This design was run with modified .lib files in place of the original ASAP7 PDK's. Gate delays, capacitances and power were changed (see the excerpt below), so these are not the results of the original ASAP7. The PDK's .lef, .gds and wire RC files are unchanged.

===== config.mk =====
export PLATFORM = asap7
export DESIGN_NAME = pc_fetch_unit
export DESIGN_NICKNAME = d
export VERILOG_FILES = /design/src/rtl/pc_fetch_unit.sv
export SDC_FILE = /design/constraint.sdc
export NUM_CORES = 1
export LEC_CHECK = 0
export ABC_AREA = 1
export BC_NLDM_LIB_FILES = /design/modified/asap7sc7p5t_AO_RVT_FF_nldm_211120.lib /design/modified/asap7sc7p5t_INVBUF_RVT_FF_nldm_220122.lib /design/modified/asap7sc7p5t_OA_RVT_FF_nldm_211120.lib /design/modified/asap7sc7p5t_SIMPLE_RVT_FF_nldm_211120.lib /design/modified/asap7sc7p5t_SEQ_RVT_FF_nldm_220123.lib
export BUFFER_PORTS_ARGS = -buffer_cell BUFx2_ASAP7_75t_R
export CAP_MARGIN = 40
export CORE_ASPECT_RATIO = 0.8
export CORE_UTILIZATION = 62
export CORNER = BC
export DETAILED_ROUTE_END_ITERATION = 8
export PLACE_DENSITY = 0.89
export SYNTH_ARGS = -nofsm -noshare
export SYNTH_HDL_FRONTEND = slang
export SYNTH_SLANG_ARGS = --single-unit

===== constraint.sdc =====
# times in ps, capacitances in fF
create_clock -name CLK -period 624 [get_ports CLK]
set_clock_uncertainty 20 [all_clocks]
set_input_delay 187.2 -clock CLK [delete_from_list [all_inputs] [get_ports CLK]]
set_output_delay 187.2 -clock CLK [all_outputs]
set_load 3 [all_outputs]

===== src/rtl/pc_fetch_unit.sv =====
// Program-counter fetch stage with a run/halt/fault FSM and a count of retired instructions.
// Optional macro PC_BOUNDS_CHECK_EN also faults on fetch targets past the end of instruction memory.
module pc_fetch_unit #(
  parameter logic [31:0] RESET_PC   = 32'h0000_0000,
  parameter int unsigned IMEM_BYTES = 256
) (
  input  logic        CLK,
  input  logic        Reset,
  input  logic        PCWre,
  input  logic [1:0]  PCSrc,
  input  logic [31:0] Immediate,
  input  logic [25:0] JumpAddr,
  input  logic [31:0] RegAddr,
  input  logic        Halt,
  output logic [31:0] PCLine,
  output logic [31:0] PCPlus4,
  output logic [1:0]  State,
  output logic        Fault,
  output logic [31:0] InstCount
);

  typedef enum logic [1:0] {
    RUN   = 2'b00,
    HALT  = 2'b01,
    FAULT = 2'b10,
    BAD   = 2'b11
  } state_t;

  localparam logic [31:0] LAST_PC = 32'(IMEM_BYTES - 4);
`ifdef PC_BOUNDS_CHECK_EN
  localparam logic CHECK_RANGE = 1'b1;
`else
  localparam logic CHECK_RANGE = 1'b0;
`endif

  state_t      state;
  logic [31:0] pc;
  logic [31:0] count;
  logic        fault_q;
  logic [31:0] next_pc;
  logic        bad_target;

  assign PCPlus4 = pc + 32'd4;

  always_comb begin
    next_pc = PCPlus4;
    case (PCSrc)
      2'b00: next_pc = PCPlus4;
      2'b01: next_pc = PCPlus4 + {Immediate[29:0], 2'b00};
      2'b10: next_pc = {PCPlus4[31:28], JumpAddr, 2'b00};
      2'b11: next_pc = RegAddr;
      default: next_pc = PCPlus4;
    endcase
  end

  // With the range check compiled out CHECK_RANGE is constant 0 and the compare folds away.
  assign bad_target = (next_pc[1:0] != 2'b00) || (CHECK_RANGE && (next_pc > LAST_PC));

  // HALT and FAULT are terminal; only the asynchronous reset leaves them.
  always_ff @(posedge CLK or negedge Reset) begin
    if (!Reset) begin
      state   <= RUN;
      pc      <= RESET_PC;
      count   <= 32'd0;
      fault_q <= 1'b0;
    end else begin
      case (state)
        RUN: begin
          if (Halt) begin
            state <= HALT;
          end else if (PCWre) begin
            if (bad_target) begin
              state   <= FAULT;
              fault_q <= 1'b1;
            end else begin
              pc    <= next_pc;
              count <= count + 32'd1;
            end
          end
        end
        HALT:  state <= HALT;
        FAULT: state <= FAULT;
        default: begin
          state   <= FAULT;
          fault_q <= 1'b1;
        end
      endcase
    end
  end

  assign PCLine    = pc;
  assign State     = state;
  assign Fault     = fault_q;
  assign InstCount = count;

endmodule

===== asap7_excerpts/config.mk =====
# Excerpt of asap7/config.mk
# The design's config.mk overrides what is set with ?=.
export DONT_USE_CELLS          = *x1p*_ASAP7* *xp*_ASAP7*
export DONT_USE_CELLS          += SDF* ICG*
export MIN_ROUTING_LAYER       ?= M2
export MIN_CLK_ROUTING_LAYER   ?= M4
export MAX_ROUTING_LAYER       ?= M7

===== asap7_excerpts/tech.lef =====
# Excerpt of asap7/lef/asap7_tech_1x_201209.lef
LAYER M1
  TYPE ROUTING ;
  DIRECTION VERTICAL ;
  PITCH 0.036 ;
  WIDTH 0.018 ;
END M1
LAYER M2
  TYPE ROUTING ;
  DIRECTION HORIZONTAL ;
  WIDTH 0.018 ;
  PITCH 0.045 0.036 ;
END M2
LAYER M3
  TYPE ROUTING ;
  DIRECTION VERTICAL ;
  PITCH 0.036 ;
  WIDTH 0.018 ;
END M3
LAYER M4
  TYPE ROUTING ;
  DIRECTION HORIZONTAL ;
  PITCH 0.048 ;
  WIDTH 0.024 ;
END M4
LAYER M5
  TYPE ROUTING ;
  DIRECTION VERTICAL ;
  PITCH 0.048 ;
  WIDTH 0.024 ;
END M5
LAYER M6
  TYPE ROUTING ;
  DIRECTION HORIZONTAL ;
  PITCH 0.064 ;
  WIDTH 0.032 ;
END M6
LAYER M7
  TYPE ROUTING ;
  DIRECTION VERTICAL ;
  PITCH 0.064 ;
  WIDTH 0.032 ;
  TYPE ROUTING ;
  DIRECTION VERTICAL ;
END M7
# Excerpt of asap7/lef/asap7sc7p5t_28_R_1x_220121a.lef
SITE asap7sc7p5t
  CLASS CORE ;
  SIZE 0.054 BY 0.270 ;
END asap7sc7p5t

===== asap7_excerpts/setRC.tcl =====
# Excerpt of asap7/setRC.tcl
# kohm/um and fF/um, for estimates until the routed wires are extracted.
set_layer_rc -layer M2 -resistance 4.62311E-02 -capacitance 1.84542E-01
set_layer_rc -layer M3 -resistance 3.63251E-02 -capacitance 1.53955E-01
set_layer_rc -layer M4 -resistance 2.03083E-02 -capacitance 1.89434E-01
set_layer_rc -layer M5 -resistance 1.93005E-02 -capacitance 1.71593E-01
set_layer_rc -layer M6 -resistance 1.18619E-02 -capacitance 1.76146E-01
set_layer_rc -layer M7 -resistance 1.25311E-02 -capacitance 1.47030E-01
set_wire_rc -signal -resistance 3.23151E-02 -capacitance 1.73323E-01
set_wire_rc -clock -resistance 5.13971E-02 -capacitance 1.44549E-01

===== asap7_excerpts/modified/cells.lib =====
/* modified .lib (not the original values) */
/* Excerpt of the modified library that the flow read. It holds, for a selection of cell families,
   the type with the most total area after synthesis (run 1). It also covers part of the worst setup
   path after synthesis (run 1). Delay tables are given for some arcs of that path, cut to the rows
   and columns near its slews and loads. Where several tables fit an arc's edges, the slowest sets
   its delay; tables that set no delay on this path are left out. The other tables are samples, cut
   to their first index points. Units and nominal conditions, the same in each file, are given once.
   Other cells, attributes and tables are omitted. */
/* /design/modified/asap7sc7p5t_AO_RVT_FF_nldm_211120.lib (modified) */
library (asap7sc7p5t_AO_RVT_FF_nldm_211120) {
  delay_model : table_lookup;
  capacitive_load_unit (1,ff);
  leakage_power_unit : "1pW";
  time_unit : "1ps";
  voltage_unit : "1V";
  nom_voltage : 0.77;
  lu_table_template (delay_template_7x7_x1) {
    variable_1 : input_net_transition;
    variable_2 : total_output_net_capacitance;
  }
  cell (AO22x1_ASAP7_75t_R) {
    area : 0.13122;
    leakage_power () {
      value : 61.8147;
    }
    pin (Y) {
      direction : output;
      function : "(A1 * A2) + (B1 * B2)";
      timing () {
        related_pin : "A1";
        timing_sense : positive_unate;
        timing_type : combinational;
        cell_rise (delay_template_7x7_x1) {
          index_1 ("5, 10");
          index_2 ("0.72, 1.44");
          values ( \
            "20.2093, 23.4409", \
            "21.4615, 24.6889" \
          );
        }
      }
    }
    pin (A1) {
      direction : input;
      capacitance : 0.435877;
    }
    pin (A2) {
      direction : input;
      capacitance : 0.473648;
    }
    pin (B1) {
      direction : input;
      capacitance : 0.46146;
    }
    pin (B2) {
      direction : input;
      capacitance : 0.489435;
    }
  }
}
/* /design/modified/asap7sc7p5t_INVBUF_RVT_FF_nldm_220122.lib (modified) */
library (asap7sc7p5t_INVBUF_RVT_FF_nldm_211120) {
  lu_table_template (delay_template_7x7_x1) {
    variable_1 : input_net_transition;
    variable_2 : total_output_net_capacitance;
  }
  cell (BUFx2_ASAP7_75t_R) {
    area : 0.0729;
    leakage_power () {
      value : 66.1037;
    }
    pin (Y) {
      direction : output;
      function : "A";
      timing () {
        related_pin : "A";
        timing_sense : positive_unate;
        timing_type : combinational;
        cell_rise (delay_template_7x7_x1) {
          index_1 ("5, 10");
          index_2 ("1.44, 2.88, 5.76");
          values ( \
            "12.3197, 14.54, 18.477", \
            "13.8, 16.0146, 19.9541" \
          );
        }
      }
    }
    pin (A) {
      direction : input;
      capacitance : 0.530879;
    }
  }
  cell (INVx1_ASAP7_75t_R) {
    area : 0.04374;
    leakage_power () {
      value : 21.5267;
    }
    pin (Y) {
      direction : output;
      function : "!A";
      timing () {
        related_pin : "A";
        timing_sense : negative_unate;
        timing_type : combinational;
        cell_fall (delay_template_7x7_x1) {
          index_1 ("10, 20");
          index_2 ("1.44, 2.88");
          values ( \
            "7.77798, 11.1423", \
            "9.957, 14.0717" \
          );
        }
      }
    }
    pin (A) {
      direction : input;
      capacitance : 0.834134;
    }
  }
}
/* /design/modified/asap7sc7p5t_OA_RVT_FF_nldm_211120.lib (modified) */
library (asap7sc7p5t_OA_RVT_FF_nldm_211120) {
  lu_table_template (delay_template_7x7_x1) {
    variable_1 : input_net_transition;
    variable_2 : total_output_net_capacitance;
  }
  cell (OA21x2_ASAP7_75t_R) {
    area : 0.10206;
    leakage_power () {
      value : 66.3001;
    }
    pin (Y) {
      direction : output;
      function : "(A1 * B) + (A2 * B)";
      timing () {
        related_pin : "A1";
        timing_sense : positive_unate;
        timing_type : combinational;
        cell_rise (delay_template_7x7_x1) {
          index_1 ("5, 10");
          index_2 ("1.44, 2.88, 5.76");
          values ( \
            "18.6205, 21.6333, 26.7939", \
            "20.3604, 23.3739, 28.5305" \
          );
        }
      }
    }
    pin (A1) {
      direction : input;
      capacitance : 0.828598;
    }
    pin (A2) {
      direction : input;
      capacitance : 0.868977;
    }
    pin (B) {
      direction : input;
      capacitance : 0.85267;
    }
  }
}
/* /design/modified/asap7sc7p5t_SIMPLE_RVT_FF_nldm_211120.lib (modified) */
library (asap7sc7p5t_SIMPLE_RVT_FF_nldm_250407) {
  lu_table_template (delay_template_7x7) {
    variable_1 : input_net_transition;
    variable_2 : total_output_net_capacitance;
  }
  power_lut_template (power_template_7x7) {
    variable_1 : input_transition_time;
    variable_2 : total_output_net_capacitance;
  }
  cell (AND2x2_ASAP7_75t_R) {
    area : 0.08748;
    cell_leakage_power : 90.4756;
    leakage_power () {
      value : 90.4756;
    }
    pin (Y) {
      direction : output;
      function : "(A * B)";
      timing () {
        related_pin : "A";
        timing_sense : positive_unate;
        timing_type : combinational;
        cell_fall (delay_template_7x7) {
          index_1 ("10, 20");
          index_2 ("2.88, 5.76");
          values ( \
            "21.1831, 25.5221", \
            "24.9426, 29.2862" \
          );
        }
      }
    }
    pin (A) {
      direction : input;
      capacitance : 0.712564;
    }
    pin (B) {
      direction : input;
      capacitance : 0.727034;
    }
  }
  cell (FAx1_ASAP7_75t_R) {
    area : 0.20412;
    cell_leakage_power : 155.61;
    leakage_power () {
      value : 155.61;
    }
    pin (CON) {
      direction : output;
      function : "(!A * !B) + (!A * !CI) + (!B * !CI)";
      timing () {
        related_pin : "CI";
        timing_sense : negative_unate;
        timing_type : combinational;
        when : "(!A * B)";
        cell_rise (delay_template_7x7) {
          index_1 ("5, 10, 20");
          index_2 ("1.44, 2.88, 5.76");
          values ( \
            "23.7791, 34.1516, 54.6129", \
            "25.7663, 36.2133, 56.7398", \
            "29.9642, 40.4221, 61.0235" \
          );
        }
      }
    }
    pin (SN) {
      direction : output;
      function : "(A * B * !CI) + (A * !B * CI) + (!A * B * CI) + (!A * !B * !CI)";
    }
    pin (A) {
      direction : input;
      capacitance : 1.94112;
    }
    pin (B) {
      direction : input;
      capacitance : 2.12988;
    }
    pin (CI) {
      direction : input;
      capacitance : 1.56873;
    }
  }
  cell (NAND2x1_ASAP7_75t_R) {
    area : 0.08748;
    cell_leakage_power : 42.3532;
    leakage_power () {
      value : 42.3532;
    }
    pin (Y) {
      direction : output;
      function : "(!A) + (!B)";
      timing () {
        related_pin : "A";
        timing_sense : negative_unate;
        timing_type : combinational;
        cell_rise (delay_template_7x7) {
          index_1 ("5, 10, 20");
          index_2 ("0.72, 1.44, 2.88");
          values ( \
            "7.21209, 9.0742, 12.6938", \
            "8.7364, 10.6096, 14.2539", \
            "11.4337, 13.6625, 17.4505" \
          );
        }
      }
    }
    pin (A) {
      direction : input;
      capacitance : 1.17609;
    }
    pin (B) {
      direction : input;
      capacitance : 1.1778;
    }
  }
  cell (NOR2x1_ASAP7_75t_R) {
    area : 0.08748;
    cell_leakage_power : 43.1205;
    leakage_power () {
      value : 43.1205;
    }
    pin (Y) {
      direction : output;
      function : "(!A * !B)";
      timing () {
        related_pin : "A";
        timing_sense : negative_unate;
        timing_type : combinational;
        cell_fall (delay_template_7x7) {
          index_1 ("40, 80");
          index_2 ("0.72, 1.44");
          values ( \
            "10.6734, 12.9881", \
            "13.9077, 16.8813" \
          );
        }
      }
      internal_power () {
        related_pin : "B";
        rise_power (power_template_7x7) {
          index_1 ("5, 10, 20");
          index_2 ("0.72, 1.44, 2.88");
          values ( \
            "0.926615, 0.94803, 0.965252", \
            "0.902807, 0.920565, 0.943969", \
            "0.8986, 0.90761, 0.922535" \
          );
        }
      }
    }
    pin (A) {
      direction : input;
      capacitance : 0.969602;
    }
    pin (B) {
      direction : input;
      capacitance : 0.982729;
    }
  }
  cell (OR4x1_ASAP7_75t_R) {
    area : 0.10206;
    cell_leakage_power : 64.1927;
    leakage_power () {
      value : 64.1927;
    }
    pin (Y) {
      direction : output;
      function : "(A) + (B) + (C) + (D)";
      timing () {
        related_pin : "A";
        timing_sense : positive_unate;
        timing_type : combinational;
        cell_rise (delay_template_7x7) {
          index_1 ("5, 10");
          index_2 ("0.72, 1.44, 2.88");
          values ( \
            "10.0691, 12.1481, 16.0471", \
            "11.5078, 13.5893, 17.4997" \
          );
        }
      }
    }
    pin (A) {
      direction : input;
      capacitance : 0.827732;
    }
    pin (B) {
      direction : input;
      capacitance : 0.773193;
    }
    pin (C) {
      direction : input;
      capacitance : 0.771541;
    }
    pin (D) {
      direction : input;
      capacitance : 0.794358;
    }
  }
  cell (TIEHIx1_ASAP7_75t_R) {
    area : 0.04374;
    cell_leakage_power : 0.44972;
    leakage_power () {
      value : 0.44972;
    }
    pin (H) {
      direction : output;
      function : "1";
    }
  }
  cell (XNOR2x2_ASAP7_75t_R) {
    area : 0.16038;
    pin (Y) {
      direction : output;
      function : "(A * B) + (!A * !B)";
      timing () {
        related_pin : "A";
        timing_sense : non_unate;
        timing_type : combinational;
        cell_rise (delay_template_7x7) {
          index_1 ("5, 10");
          index_2 ("1.44, 2.88");
          values ( \
            "17.4177, 19.3223", \
            "18.3882, 20.2973" \
          );
        }
      }
    }
    pin (A) {
      direction : input;
      capacitance : 0.995661;
    }
    pin (B) {
      direction : input;
      capacitance : 0.933193;
    }
  }
  cell (XOR2x2_ASAP7_75t_R) {
    area : 0.16038;
    cell_leakage_power : 164.029;
    leakage_power () {
      value : 164.029;
    }
    pin (Y) {
      direction : output;
      function : "(A * !B) + (!A * B)";
      internal_power () {
        related_pin : "B";
        rise_power (power_template_7x7) {
          index_1 ("5, 10, 20");
          index_2 ("1.44, 2.88, 5.76");
          values ( \
            "1.29957, 1.31315, 1.33554", \
            "1.28727, 1.30358, 1.3213", \
            "1.2803, 1.2956, 1.31545" \
          );
        }
      }
    }
    pin (A) {
      direction : input;
      capacitance : 0.91616;
    }
    pin (B) {
      direction : input;
      capacitance : 0.995201;
    }
  }
}
/* /design/modified/asap7sc7p5t_SEQ_RVT_FF_nldm_220123.lib (modified) */
library (asap7sc7p5t_SEQ_RVT_FF_nldm_220123) {
  lu_table_template (delay_template_7x7) {
    variable_1 : input_net_transition;
    variable_2 : total_output_net_capacitance;
  }
  power_lut_template (passive_power_template_7x1) {
    variable_1 : input_transition_time;
  }
  cell (DFFASRHQNx1_ASAP7_75t_R) {
    area : 0.37908;
    leakage_power () {
      value : 179.231;
    }
    pin (QN) {
      direction : output;
      function : "IQN";
      timing () {
        related_pin : "CLK";
        timing_sense : non_unate;
        timing_type : rising_edge;
        cell_rise (delay_template_7x7) {
          index_1 ("5, 10");
          index_2 ("0.72, 1.44");
          values ( \
            "38.0522, 41.6901", \
            "39.6128, 43.261" \
          );
        }
      }
    }
    pin (CLK) {
      direction : input;
      capacitance : 0.558499;
      internal_power () {
        when : "(!D * !RESETN * !SETN * !QN)";
        rise_power (passive_power_template_7x1) {
          index_1 ("5, 10, 20");
          values ( \
            "0.34788, 0.342846, 0.337971" \
          );
        }
      }
    }
    pin (D) {
      direction : input;
      capacitance : 0.692006;
    }
    pin (RESETN) {
      direction : input;
      capacitance : 0.891229;
    }
    pin (SETN) {
      direction : input;
      capacitance : 1.29255;
    }
    ff (IQN,IQNN) {
      clear : "!SETN";
      clocked_on : "CLK";
      next_state : "!D";
      preset : "!RESETN";
    }
  }
}

The following results are with the modified .lib, not the original.
---- The excerpt's cells in the synthesized netlist (run 1) ----
instances and area
  cell              number  area (um^2)
  NOR2x1            324     28.344
  DFFASRHQNx1       67      25.398
  XOR2x2            63      10.104
  INVx1             203     8.879
  NAND2x1           101     8.835
  OA21x2            26      2.654
  AO22x1            15      1.968
  BUFx2             23      1.677
  AND2x2            14      1.225
  XNOR2x2           5       0.802
  OR4x1             6       0.612
  FAx1              1       0.204
  TIEHIx1           1       0.044
  other types (25)  237     33.053
  all cells         1,086   123.799

---- Cell delays on the worst setup path before layout (run 1) ----
Ideal clock, no wire load.
launch
  path type ............................... input-to-reg
  input arrival ........................... 187.2 ps
arc by arc
  cell     timing arc  edges         slew at the input (ps)  output load (fF)  arc delay (ps)
  XNOR2x2  A to Y      fall to rise  0.0                     2.16              17.4
  NOR2x1   B to Y      rise to fall  9.3                     1.82              7.5
  NOR2x1   B to Y      fall to rise  11.8                    2.03              8.8
  INVx1    A to Y      rise to fall  12.5                    1.57              8.6
  FAx1     CI to CON   fall to rise  10.6                    1.93              29.6
  NOR2x1   A to Y      rise to fall  52.2                    0.97              12.5
  NOR2x1   A to Y      fall to rise  13.9                    0.98              7.3
  NOR2x1   B to Y      rise to fall  7.9                     2.85              9.1
  INVx1    A to Y      fall to rise  14.7                    1.80              10.9
  NOR2x1   B to Y      rise to fall  14.2                    0.97              6.6
  NOR2x1   A to Y      fall to rise  7.9                     1.92              8.3
  NOR2x1   B to Y      rise to fall  11.3                    1.68              7.7
  AND2x2   A to Y      fall to fall  10.5                    3.42              22.2
  NOR2x2   B to Y      fall to rise  13.7                    2.13              7.1
  NOR2x1   B to Y      rise to fall  9.1                     2.25              8.3
  NOR2x1   B to Y      fall to rise  12.6                    0.98              6.6
  NOR2x1   B to Y      rise to fall  8.5                     1.27              6.3
  NOR3x1   A to Y      fall to rise  9.5                     0.98              6.5
  NOR2x1   B to Y      rise to fall  9.7                     1.98              7.9
  NOR2x2   B to Y      fall to rise  11.7                    0.69              5.1
at the end point
  arrival time ............................ 391.8 ps
  data required time ...................... 589.0 ps
  path slack .............................. 197.2 ps

The following results are with the modified .lib, not the original.
==> impl_metrics.json, run 1 <==
{
  "area_growth_pct": 16.19,
  "min_path_cells": 1,
  "dr_total_vias": 9606,
  "synth.top_cell.area_share": 0.2289,
  "yosysSeqAreaShare": 0.2052,
  "avgSynthCellArea_um2": 0.1140,
  "utilization": 0.7345,
  "fin_crit_sh": 0.7805,
  "final_max_slew_viol_count": 0,
  "slew_headroom": 0.5850,
  "gp_congestion": 0.6049,
  "cts_tree": "built",
  "fp.dieW_um": 17.80,
  "rr_worst_depth": 19,
  "synth_cells": 1086,
  "fmax_mhz": 2053,
  "drive_above_1_share": 0.2942,
  "fin_setup_tns_ps": 0,
  "worstPathRequired_ps": 417,
  "post_cts_resized": 0,
  "hold_viol": 0,
  "path_clk_slew_ps": 20,
  "core-area_um2": 195.8,
  "rows": 46,
  "ant_nets": 0,
  "worst_pin_slew_ps": 132.8,
  "maxCapViolCount": 0,
  "status": "finished, final reports clean",
  "clock_latency_ps": 46,
  "finalSetupViolCount": 0,
  "synth_top_cell_by_area": "NOR2x1",
  "grt_max_degree": 38,
  "fin_crit_ps": 487.0,
  "dpl_worst_slack_ps": 105.9,
  "vias_per_cell": 6.713,
  "hpwl_um": 2371,
  "dpl.cell_count": 1415,
  "grt_overflow": 0,
  "first_pass_iters": 3,
  "reg2reg_slack_ps": 252,
  "ys_ff_latch": 67,
  "clock_sinks": 67,
  "grt_pass1_vias": 9076,
  "layoutNonFillerInstCount": 1431,
  "synth_area_leaders": "NOR2x1 23%, DFFASRHQNx1 21%, XOR2x2 8.2%",
  "ir_drop_mv": 1.809,
  "htree_num_levels": 3,
  "hold_path_class": "reg2reg",
  "end_kind": "primary output",
  "grt_use_total": 0.1293,
  "n_antenna_cell": 0,
  "ys_warn_count": 1,
  "drc": 0,
  "cts.path.max_buffers": 2,
  "start_util": 0.6321,
  "postCtsSetupBuffers": 0,
  "dieArea_um2": 260.5,
  "leakage_nw": 69.59,
  "drt_iter0_markers": 148,
  "grt_setup_unrepaired": "no",
  "cts_hold_buf": 0,
  "grt_pass1_wl_um": 4371,
  "wl_per_cell_um": 1.940,
  "syn-cell-area_um2": 123.8,
  "die_h_um": 14.64,
  "critPathMaxFanout": 8,
  "worstSetupStartpointType": "register",
  "worstPathArrival_ps": 280,
  "nets": 1431,
  "cts-buffers-inserted": 9,
  "powerDensity_nw_per_um2": 3864,
  "yosysUniqueCellTypes": 38,
  "num_io_pins": 195,
  "portBuffers": 192,
  "cts_root_buf": "BUFx4",
  "path_class": "reg2out",
  "drt-total-wl_um": 2776,
  "setup_ws_ps": 137.0
}
## worst max-delay path, stage by stage (launching register included)
cell and delay, ps:
DFFASRHQNx1 71, NOR2x2 19, NAND2x2 26, NOR2x2 13, NAND2x2 18, NOR2x2 14, INVx1 9, NOR2x1 12
XOR2x2 26, BUFx2 17
## kinds of logic after synthesis
logic type / count (synthesis) / synth area share
simple gates: 591 / 0.4849
xor+xnor: 73 / 0.09516
fa+ha+maj: 1 / 0.001649
compound gates: 115 / 0.1200
buf+inv: 238 / 0.09280
flops: 67 / 0.2052
other cells: 1 / 0.0003533
## Yosys cell counts, drive strengths merged
master     instances
AND2              14
AND3              12
AND4               6
AND5               1
AO21               5
AO22              15
AO221              8
AOI21             14
AOI211            11
AOI22             13
AOI221             5
BUF               27
DFFASRHQN         67
FA                 1
INV              211
NAND2            111
NAND3              6
NOR2             367
NOR3              60
OA21              26
OA211              4
OA22               2
OAI21             12
OR2                3
OR3                2
OR4                6
OR5                3
TIEHI              1
XNOR2              6
XOR2              67
## registers in the layout, indices dropped and copies added, names as in the netlist
signal and flops:
PCLine 32, InstCount 32, Fault 1, State 2
## per-layer routing
layer | vias up | track usage | wire, µm
M7 | - | 0 | 0
M6 | 0 | 0 | 0
M5 | 0 | 0.02685 | 88
M4 | 110 | 0.03976 | 356
M3 | 690 | 0.2720 | 1370
M2 | 5062 | 0.2880 | 961
M1 | 3744 | - | -
## metrics by stage
step / total power [mW] / instance area, µm² / hold WS [ps]
2_1_floorplan: 0.3651 / 126.7 / 17.76
3_3_place_gp: 0.4146 / 141.8 / 19.54
3_5_place_dp: 0.4184 / 142.1 / 19.76
4_1_cts: 0.5554 / 143.8 / 20.00
5_1_grt: 0.5711 / 143.8 / 21.72
6_report: 0.5558 / 143.8 / 19.52
## where the power goes
| part | switching (mW) | internal [mW] |
|---|---|---|
| clock | 0.0705 | 0.0698 |
| combinational | 0.148 | 0.126 |
| sequential | 0.0102 | 0.131 |
| total | 0.229 | 0.327 |
## worst paths after layout
kind,startpoint,to
worst min-delay path,PCLine[1]$_DFFE_PN0P_,PCLine[1]$_DFFE_PN0P_
worst max-delay path,PCLine[2]$_DFFE_PN0P_,PCPlus4[31]
max in group asynchronous,Reset,InstCount[20]$_DFFE_PN0P_
worst max register to register,PCLine[2]$_DFFE_PN0P_,PCLine[26]$_DFFE_PN0P_
min in group asynchronous,Reset,InstCount[4]$_DFFE_PN0P_
worst min register to register,PCLine[1]$_DFFE_PN0P_,PCLine[1]$_DFFE_PN0P_
## cells in the final DEF (no fill, tap or decap), types with 5 or more instances in the layout
cell type	synthesis	layout
OR4x1	6	6
OAI21x1	12	12
AO21x1	5	5
AO221x1	8	8
AND2x2	14	14
NOR2x2	43	43
AOI22x1	13	13
XNOR2x2	5	5
TIEHIx1	1	67
INVx1	203	203
NOR3x1	59	59
BUFx2	23	192
DFFASRHQNx1	67	67
OA21x2	26	26
NAND3x1	6	6
INVx2	8	9
AO22x1	15	15
NAND2x2	10	11
NAND2x1	101	100
AOI221x1	5	5
AND3x1	12	12
AND4x1	6	6
AOI21x1	14	14
NOR2x1	324	324
XOR2x2	63	63
BUFx4	0	10
AOI211x1	11	11
## area by class of cell
class | instances | area (µm²)
clock buffer | 11 | 1.341
clock inverter | 5 | 0.4082
fill | 1072 | 51.99
inverter | 211 | 9.346
multi-input combinational | 780 | 86.93
sequential | 67 | 25.40
tap | 92 | 2.683
tie | 67 | 2.931
timing repair buffer | 198 | 14.81
(Power assumes the default switching activity.)
==> inputs of run 2 (changes only) <==
--- a/config.mk
+++ b/config.mk
@@ -10,10 +10,10 @@
 export BUFFER_PORTS_ARGS = -buffer_cell BUFx2_ASAP7_75t_R
 export CAP_MARGIN = 40
 export CORE_ASPECT_RATIO = 0.8
-export CORE_UTILIZATION = 62
+export CORE_UTILIZATION = 58
 export CORNER = BC
 export DETAILED_ROUTE_END_ITERATION = 8
-export PLACE_DENSITY = 0.89
+export PLACE_DENSITY = 0.84
 export SYNTH_ARGS = -nofsm -noshare
 export SYNTH_HDL_FRONTEND = slang
 export SYNTH_SLANG_ARGS = --single-unit
==> constraint.sdc (replaced) <==
# times in ps, capacitances in fF
create_clock -name CLK -period 450 [get_ports CLK]
set_clock_uncertainty 20 [all_clocks]
set_input_delay 135 -clock CLK [delete_from_list [all_inputs] [get_ports CLK]]
set_output_delay 135 -clock CLK [all_outputs]
set_load 3 [all_outputs]
The following results are with the modified .lib, not the original.
==> run 2 against run 1 <==
Net effect:
- flip-flop and latch count unchanged
- via count decreased by 1.0%
- cell count increased by 0.49%
- sequential power increased by 39%
- first-iteration DRC count increased by 7.4%
- hold slack improved by 0.45 ps
- non-clock buffer count increased by 4
- global-route usage decreased by 0.75 points
- setup slack got worse by 120 ps
- critical path type unchanged
- critical endpoint unchanged
- largest power group unchanged
==> impl_metrics.json, run 2 (synthesis results as in run 1) <==
{
  "fp.dieW_um": 18.33,
  "final_max_slew_viol_count": 0,
  "postCtsSetupBuffers": 0,
  "grt_util_m2": 0.2841,
  "portBuffers": 192,
  "wl_per_cell_um": 1.942,
  "rows": 48,
  "p_sw_mw": 0.3185,
  "slowest_stage": "DFFASRHQNx1",
  "nets": 1435,
  "grt_setup_unrepaired": "no",
  "clock_sinks": 67,
  "intPower_mw": 0.4924,
  "fin_crit_sh": 0.9546,
  "cts.path.max_buffers": 2,
  "worstSetupStartpointType": "register",
  "holdCritStartpoint": "PCLine[0]$_DFFE_PN0P_",
  "die_h_um": 15.07,
  "r2r_end": "PCLine[27]$_DFFE_PN0P_",
  "critPathMaxFanout": 8,
  "grt_use_m4": 0.03720,
  "drt_iter0_markers": 159,
  "top_usage_layer": "M2",
  "reg2reg_slack_ps": 82,
  "crit_top_cell": "NOR2x2",
  "powerDensity_nw_per_um2": 5606,
  "min_path_cells": 1,
  "netSwitchingFraction": 0.3928,
  "ir_drop_mv": 2.641,
  "path_cells": "NOR2x2 -> NAND2x2 -> NOR2x2 -> NAND2x2 -> NOR2x2 -> INVx1 -> NOR2x1 -> XOR2x2 -> BUFx2",
  "cts_tree": "built",
  "worstPathRequired_ps": 295,
  "drt-total-wl_um": 2793,
  "worst_pin_slew_ps": 108.3,
  "cts-buffers-inserted": 9,
  "power_mw": 0.8110,
  "drive_above_1_share": 0.2958,
  "gp_congestion": 0.6027,
  "maxCapViolCount": 0,
  "worstPathArrival_ps": 275,
  "vias_per_cell": 6.612,
  "r2r_start": "PCLine[2]$_DFFE_PN0P_",
  "finalSetupViolCount": 0,
  "path_class": "reg2out",
  "hold_path_class": "reg2reg",
  "rr_worst_depth": 21,
  "n_antenna_cell": 0,
  "critPathMaxStageDelay_ps": 69,
  "start_util": 0.5857,
  "hold_viol": 0,
  "grt_max_degree": 39,
  "grt_pass1_vias": 8927,
  "clkPwrFrac": 0.288,
  "dr_total_vias": 9508,
  "num_io_pins": 195,
  "grt_pass1_wl_um": 4361,
  "leakage_nw": 70.13,
  "drc": 0,
  "dieArea_um2": 276.2,
  "fin_setup_tns_ps": 0,
  "first_pass_iters": 4,
  "end_kind": "primary output",
  "cts_hold_buf": 0,
  "pwr-share-comb": 0.471,
  "status": "finished, final reports clean",
  "hpwl_um": 2411,
  "most-common-layout-cells": "324 x NOR2x1, 203 x INVx1, 192 x BUFx2",
  "post_cts_resized": 0,
  "slew_headroom": 0.6615,
  "path_clk_slew_ps": 18,
  "fin_crit_ps": 429.6,
  "htree_num_levels": 3,
  "area_growth_pct": 16.85,
  "min_to": "PCLine[0]$_DFFE_PN0P_",
  "grt_overflow": 0,
  "cts_root_buf": "BUFx4",
  "core-area_um2": 211.4,
  "fmax_mhz": 2328,
  "grt_use_total": 0.1218,
  "ant_nets": 0,
  "grtUsagem3": 0.2434,
  "clock_latency_ps": 46,
  "seq_power_share": 0.241,
  "final_common_cell": "NOR2x1"
}
==> run 2: power groups by stage <==
stage / sequential, mW / combinational [mW] / clock [mW]
6_report: 0.196 / 0.382 / 0.234
5_1_grt: 0.196 / 0.396 / 0.242
4_1_cts: 0.196 / 0.382 / 0.236
3_5_place_dp: 0.201 / 0.381 / 0
3_3_place_gp: 0.200 / 0.376 / 0
2_1_floorplan: 0.197 / 0.310 / 0
==> run 2: layout make-up <==
cell class	instances	area (µm²)
clock buffers	12	1.881
clock inverters	3	0.2770
fillers	1231	66.69
inverters	211	9.346
multi-input cells	780	86.93
flip-flops and latches	67	25.40
well taps	96	2.799
tie cells	67	2.931
repair buffers	202	15.10
==> run 2: metrics by stage <==
| stage | hold slack [ps] | setup WS, ps | area (µm²) | utilization | std cells |
|---|---|---|---|---|---|
| detailed placement | 19.58 | 39.51 | 142.5 | 0.6743 | 1423 |
| floorplan | 17.76 | 75.40 | 126.7 | - | 1152 |
| CTS | 19.83 | 20.45 | 144.7 | 0.6845 | 1438 |
| global route | 20.49 | 9.143 | 144.7 | 0.6845 | 1438 |
| finish | 19.98 | 20.42 | 144.7 | 0.6845 | 1438 |
| global placement | 19.41 | 41.60 | 142.2 | 0.6727 | 1422 |
==> run 2: critical path: cells and delay by family (launching register included) <==
family | cells | cell delay [ps]
AND/OR/NAND/NOR | 6 | 100
flip-flops | 1 | 69
XOR/XNOR | 1 | 27
buffers and inverters | 2 | 27
==> run 2: worst max path at each step <==
| stage | from | to | slack [ps] | cells after the start |
|---|---|---|---|---|
| after global placement | PCSrc[0] | PCLine[15]$_DFFE_PN0P_ | 42 | 12 |
| final | PCLine[2]$_DFFE_PN0P_ | PCPlus4[31] | 20 | 9 |
| after detailed placement | PCSrc[0] | PCLine[15]$_DFFE_PN0P_ | 40 | 12 |
| after floorplan | Immediate[1] | PCLine[27]$_DFFE_PN0P_ | 75 | 20 |
| after global routing | PCLine[2]$_DFFE_PN0P_ | PCPlus4[31] | 9 | 9 |
| after CTS | PCLine[2]$_DFFE_PN0P_ | PCPlus4[31] | 20 | 9 |
==> run 2: routing by layer <==
metal | routed length, µm | vias up
M7 | 0 | -
M6 | 0 | 0
M5 | 89 | 0
M4 | 358 | 98
M3 | 1325 | 644
M2 | 1019 | 5016
M1 | - | 3750
==> inputs of run 3 (changes only) <==
--- a/config.mk
+++ b/config.mk
@@ -9,7 +9,7 @@
 export BC_NLDM_LIB_FILES = /design/modified/asap7sc7p5t_AO_RVT_FF_nldm_211120.lib /design/modified/asap7sc7p5t_INVBUF_RVT_FF_nldm_220122.lib /design/modified/asap7sc7p5t_OA_RVT_FF_nldm_211120.lib /design/modified/asap7sc7p5t_SIMPLE_RVT_FF_nldm_211120.lib /design/modified/asap7sc7p5t_SEQ_RVT_FF_nldm_220123.lib
 export BUFFER_PORTS_ARGS = -buffer_cell BUFx2_ASAP7_75t_R
 export CAP_MARGIN = 40
-export CORE_ASPECT_RATIO = 0.8
+export CORE_ASPECT_RATIO = 0.6
 export CORE_UTILIZATION = 58
 export CORNER = BC
 export DETAILED_ROUTE_END_ITERATION = 8
The following results are with the modified .lib, not the original.
==> run 3 against run 2 <==
Net effect:
- cell count shrank 0.83%
- critical endpoint unchanged
- non-clock buffer count grew 1
- maximum frequency grew 3.0%
- flip-flop and latch count is the same
- sequential power is essentially flat
- total power shrank 2.7%
- die area grew 0.57%
- first-iteration DRC count grew 2.5%
==> impl_metrics.json, run 3 (synthesis results as in run 1) <==
{
  "fmax_mhz": 2398,
  "gp_congestion": 0.6262,
  "fin_setup_tns_ps": 0,
  "grt_max_degree": 40,
  "crit_top_cell": "NOR2x2",
  "fin_crit_sh": 0.9268,
  "utilization": 0.6930,
  "powerDensity_nw_per_um2": 5472,
  "dieArea_um2": 277.8,
  "drive_above_1_share": 0.2969,
  "cts_root_buf": "BUFx4",
  "worstPathArrival_ps": 262,
  "clock_latency_ps": 48,
  "n_antenna_cell": 0,
  "status": "finished, final reports clean",
  "grt_util_m2": 0.3444,
  "critPathMaxFanout": 8,
  "cts_hold_buf": 0,
  "cts-buffers-inserted": 9,
  "hold_path_class": "reg2reg",
  "drt_iter0_markers": 163,
  "multiInputGateArea_um2": 86.93,
  "slowest_stage": "DFFASRHQNx1",
  "grt_pass1_wl_um": 4660,
  "crit_buf_inv": 2,
  "final_max_slew_viol_count": 0,
  "grt_use_total": 0.1333,
  "hpwl_um": 2540,
  "postCtsSetupBuffers": 0,
  "n_fill_cell": 1167,
  "worstSetupStartpointType": "register",
  "final_common_cell": "NOR2x1",
  "finalSetupViolCount": 0,
  "path_cells": "NOR2x2 -> NAND2x2 -> NOR2x2 -> NAND2x2 -> NOR2x2 -> INVx1 -> NOR2x1 -> XOR2x2 -> BUFx2",
  "start_util": 0.5951,
  "worst_pin_slew_ps": 120.1,
  "fin_crit_ps": 417.1,
  "top_usage_layer": "M2",
  "hold_viol": 0,
  "leakage_nw": 69.99,
  "cts_tree": "built",
  "fp.dieW_um": 20.86,
  "portBuffers": 192,
  "nets": 1436,
  "path_class": "reg2out",
  "drt-total-wl_um": 3049,
  "cp_top_family": "simple AND/OR/NAND/NOR gates",
  "hold-worst-slack_ps": 19.39,
  "dr_total_vias": 9749,
  "clock_sinks": 67,
  "power_mw": 0.7889,
  "core-area_um2": 208.0,
  "wl_per_cell_um": 2.138,
  "ant_nets": 0,
  "grt_overflow": 0,
  "vias_per_cell": 6.837,
  "worstPathRequired_ps": 295,
  "rows": 41,
  "die_h_um": 13.32,
  "maxCapViolCount": 0,
  "htree_num_levels": 3,
  "most-common-layout-cells": "324 x NOR2x1, 203 x INVx1, 192 x BUFx2",
  "drc": 0,
  "reg2reg_slack_ps": 86,
  "regArea_um2": 25.40,
  "slew_headroom": 0.6246,
  "num_io_pins": 195,
  "critPathMaxStageDelay_ps": 57,
  "ir_drop_mv": 1.912,
  "grtUsagem3": 0.2346,
  "post_cts_resized": 0,
  "path_clk_slew_ps": 20,
  "first_pass_iters": 4,
  "cts.path.max_buffers": 2,
  "area_growth_pct": 16.45,
  "grt_setup_unrepaired": "no",
  "grt_pass1_vias": 8897,
  "grt_use_m4": 0.05077,
  "end_kind": "primary output"
}
## run 3: cell types whose count changed in the layout (fill, tap and decap cells not counted), sizes merged
cell	before	now
CKINVDC	0	1
INV	214	215
## run 3: report_power, final
| part | total, mW | switching (mW) | internal (mW) |
|---|---|---|---|
| combinational | 0.384 | 0.209 | 0.175 |
| clock | 0.210 | 0.108 | 0.102 |
| sequential | 0.195 | 0.0139 | 0.181 |
| total | 0.789 | 0.331 | 0.458 |
## run 3: stage by stage
step           instance area, µm²  instances  setup WS, ps
2_1_floorplan               126.7       1152         75.40
3_3_place_gp                142.1       1410         33.23
3_5_place_dp                142.1       1410         28.99
4_1_cts                     144.2       1426         36.39
5_1_grt                     144.2       1426         26.72
6_report                    144.2       1426         32.93
## run 3: worst paths after layout
check | startpoint | to | cells after the start
setup / recovery | PCLine[3]$_DFFE_PN0P_ | PCPlus4[31] | 9
hold / removal | PCLine[1]$_DFFE_PN0P_ | PCLine[1]$_DFFE_PN0P_ | 1
setup reg to reg | PCLine[2]$_DFFE_PN0P_ | PCLine[27]$_DFFE_PN0P_ | 22
hold reg to reg | PCLine[1]$_DFFE_PN0P_ | PCLine[1]$_DFFE_PN0P_ | 1
max in group asynchronous | Reset | PCLine[13]$_DFFE_PN0P_ | 2
min in group asynchronous | Reset | InstCount[28]$_DFFE_PN0P_ | 1
## run 3: cell type report
class,instances,share of cell area
Sequential cell,67,0.1762
Timing Repair Buffer,203,0.1050
Clock buffer,11,0.009608
Tie cell,67,0.02033
Multi-Input combinational cell,780,0.6030
Tap cell,82,0.01659
Inverter,211,0.06483
Clock inverter,5,0.004551
## run 3: routing by layer
| layer | wire length [µm] | part of all wire | vias up |
|---|---|---|---|
| M1 | - | - | 3753 |
| M2 | 1218 | 0.40 | 5145 |
| M3 | 1272 | 0.42 | 740 |
| M4 | 468 | 0.15 | 111 |
| M5 | 89 | 0.029 | 0 |
| M6 | 0 | 0 | 0 |
| M7 | 0 | 0 | - |
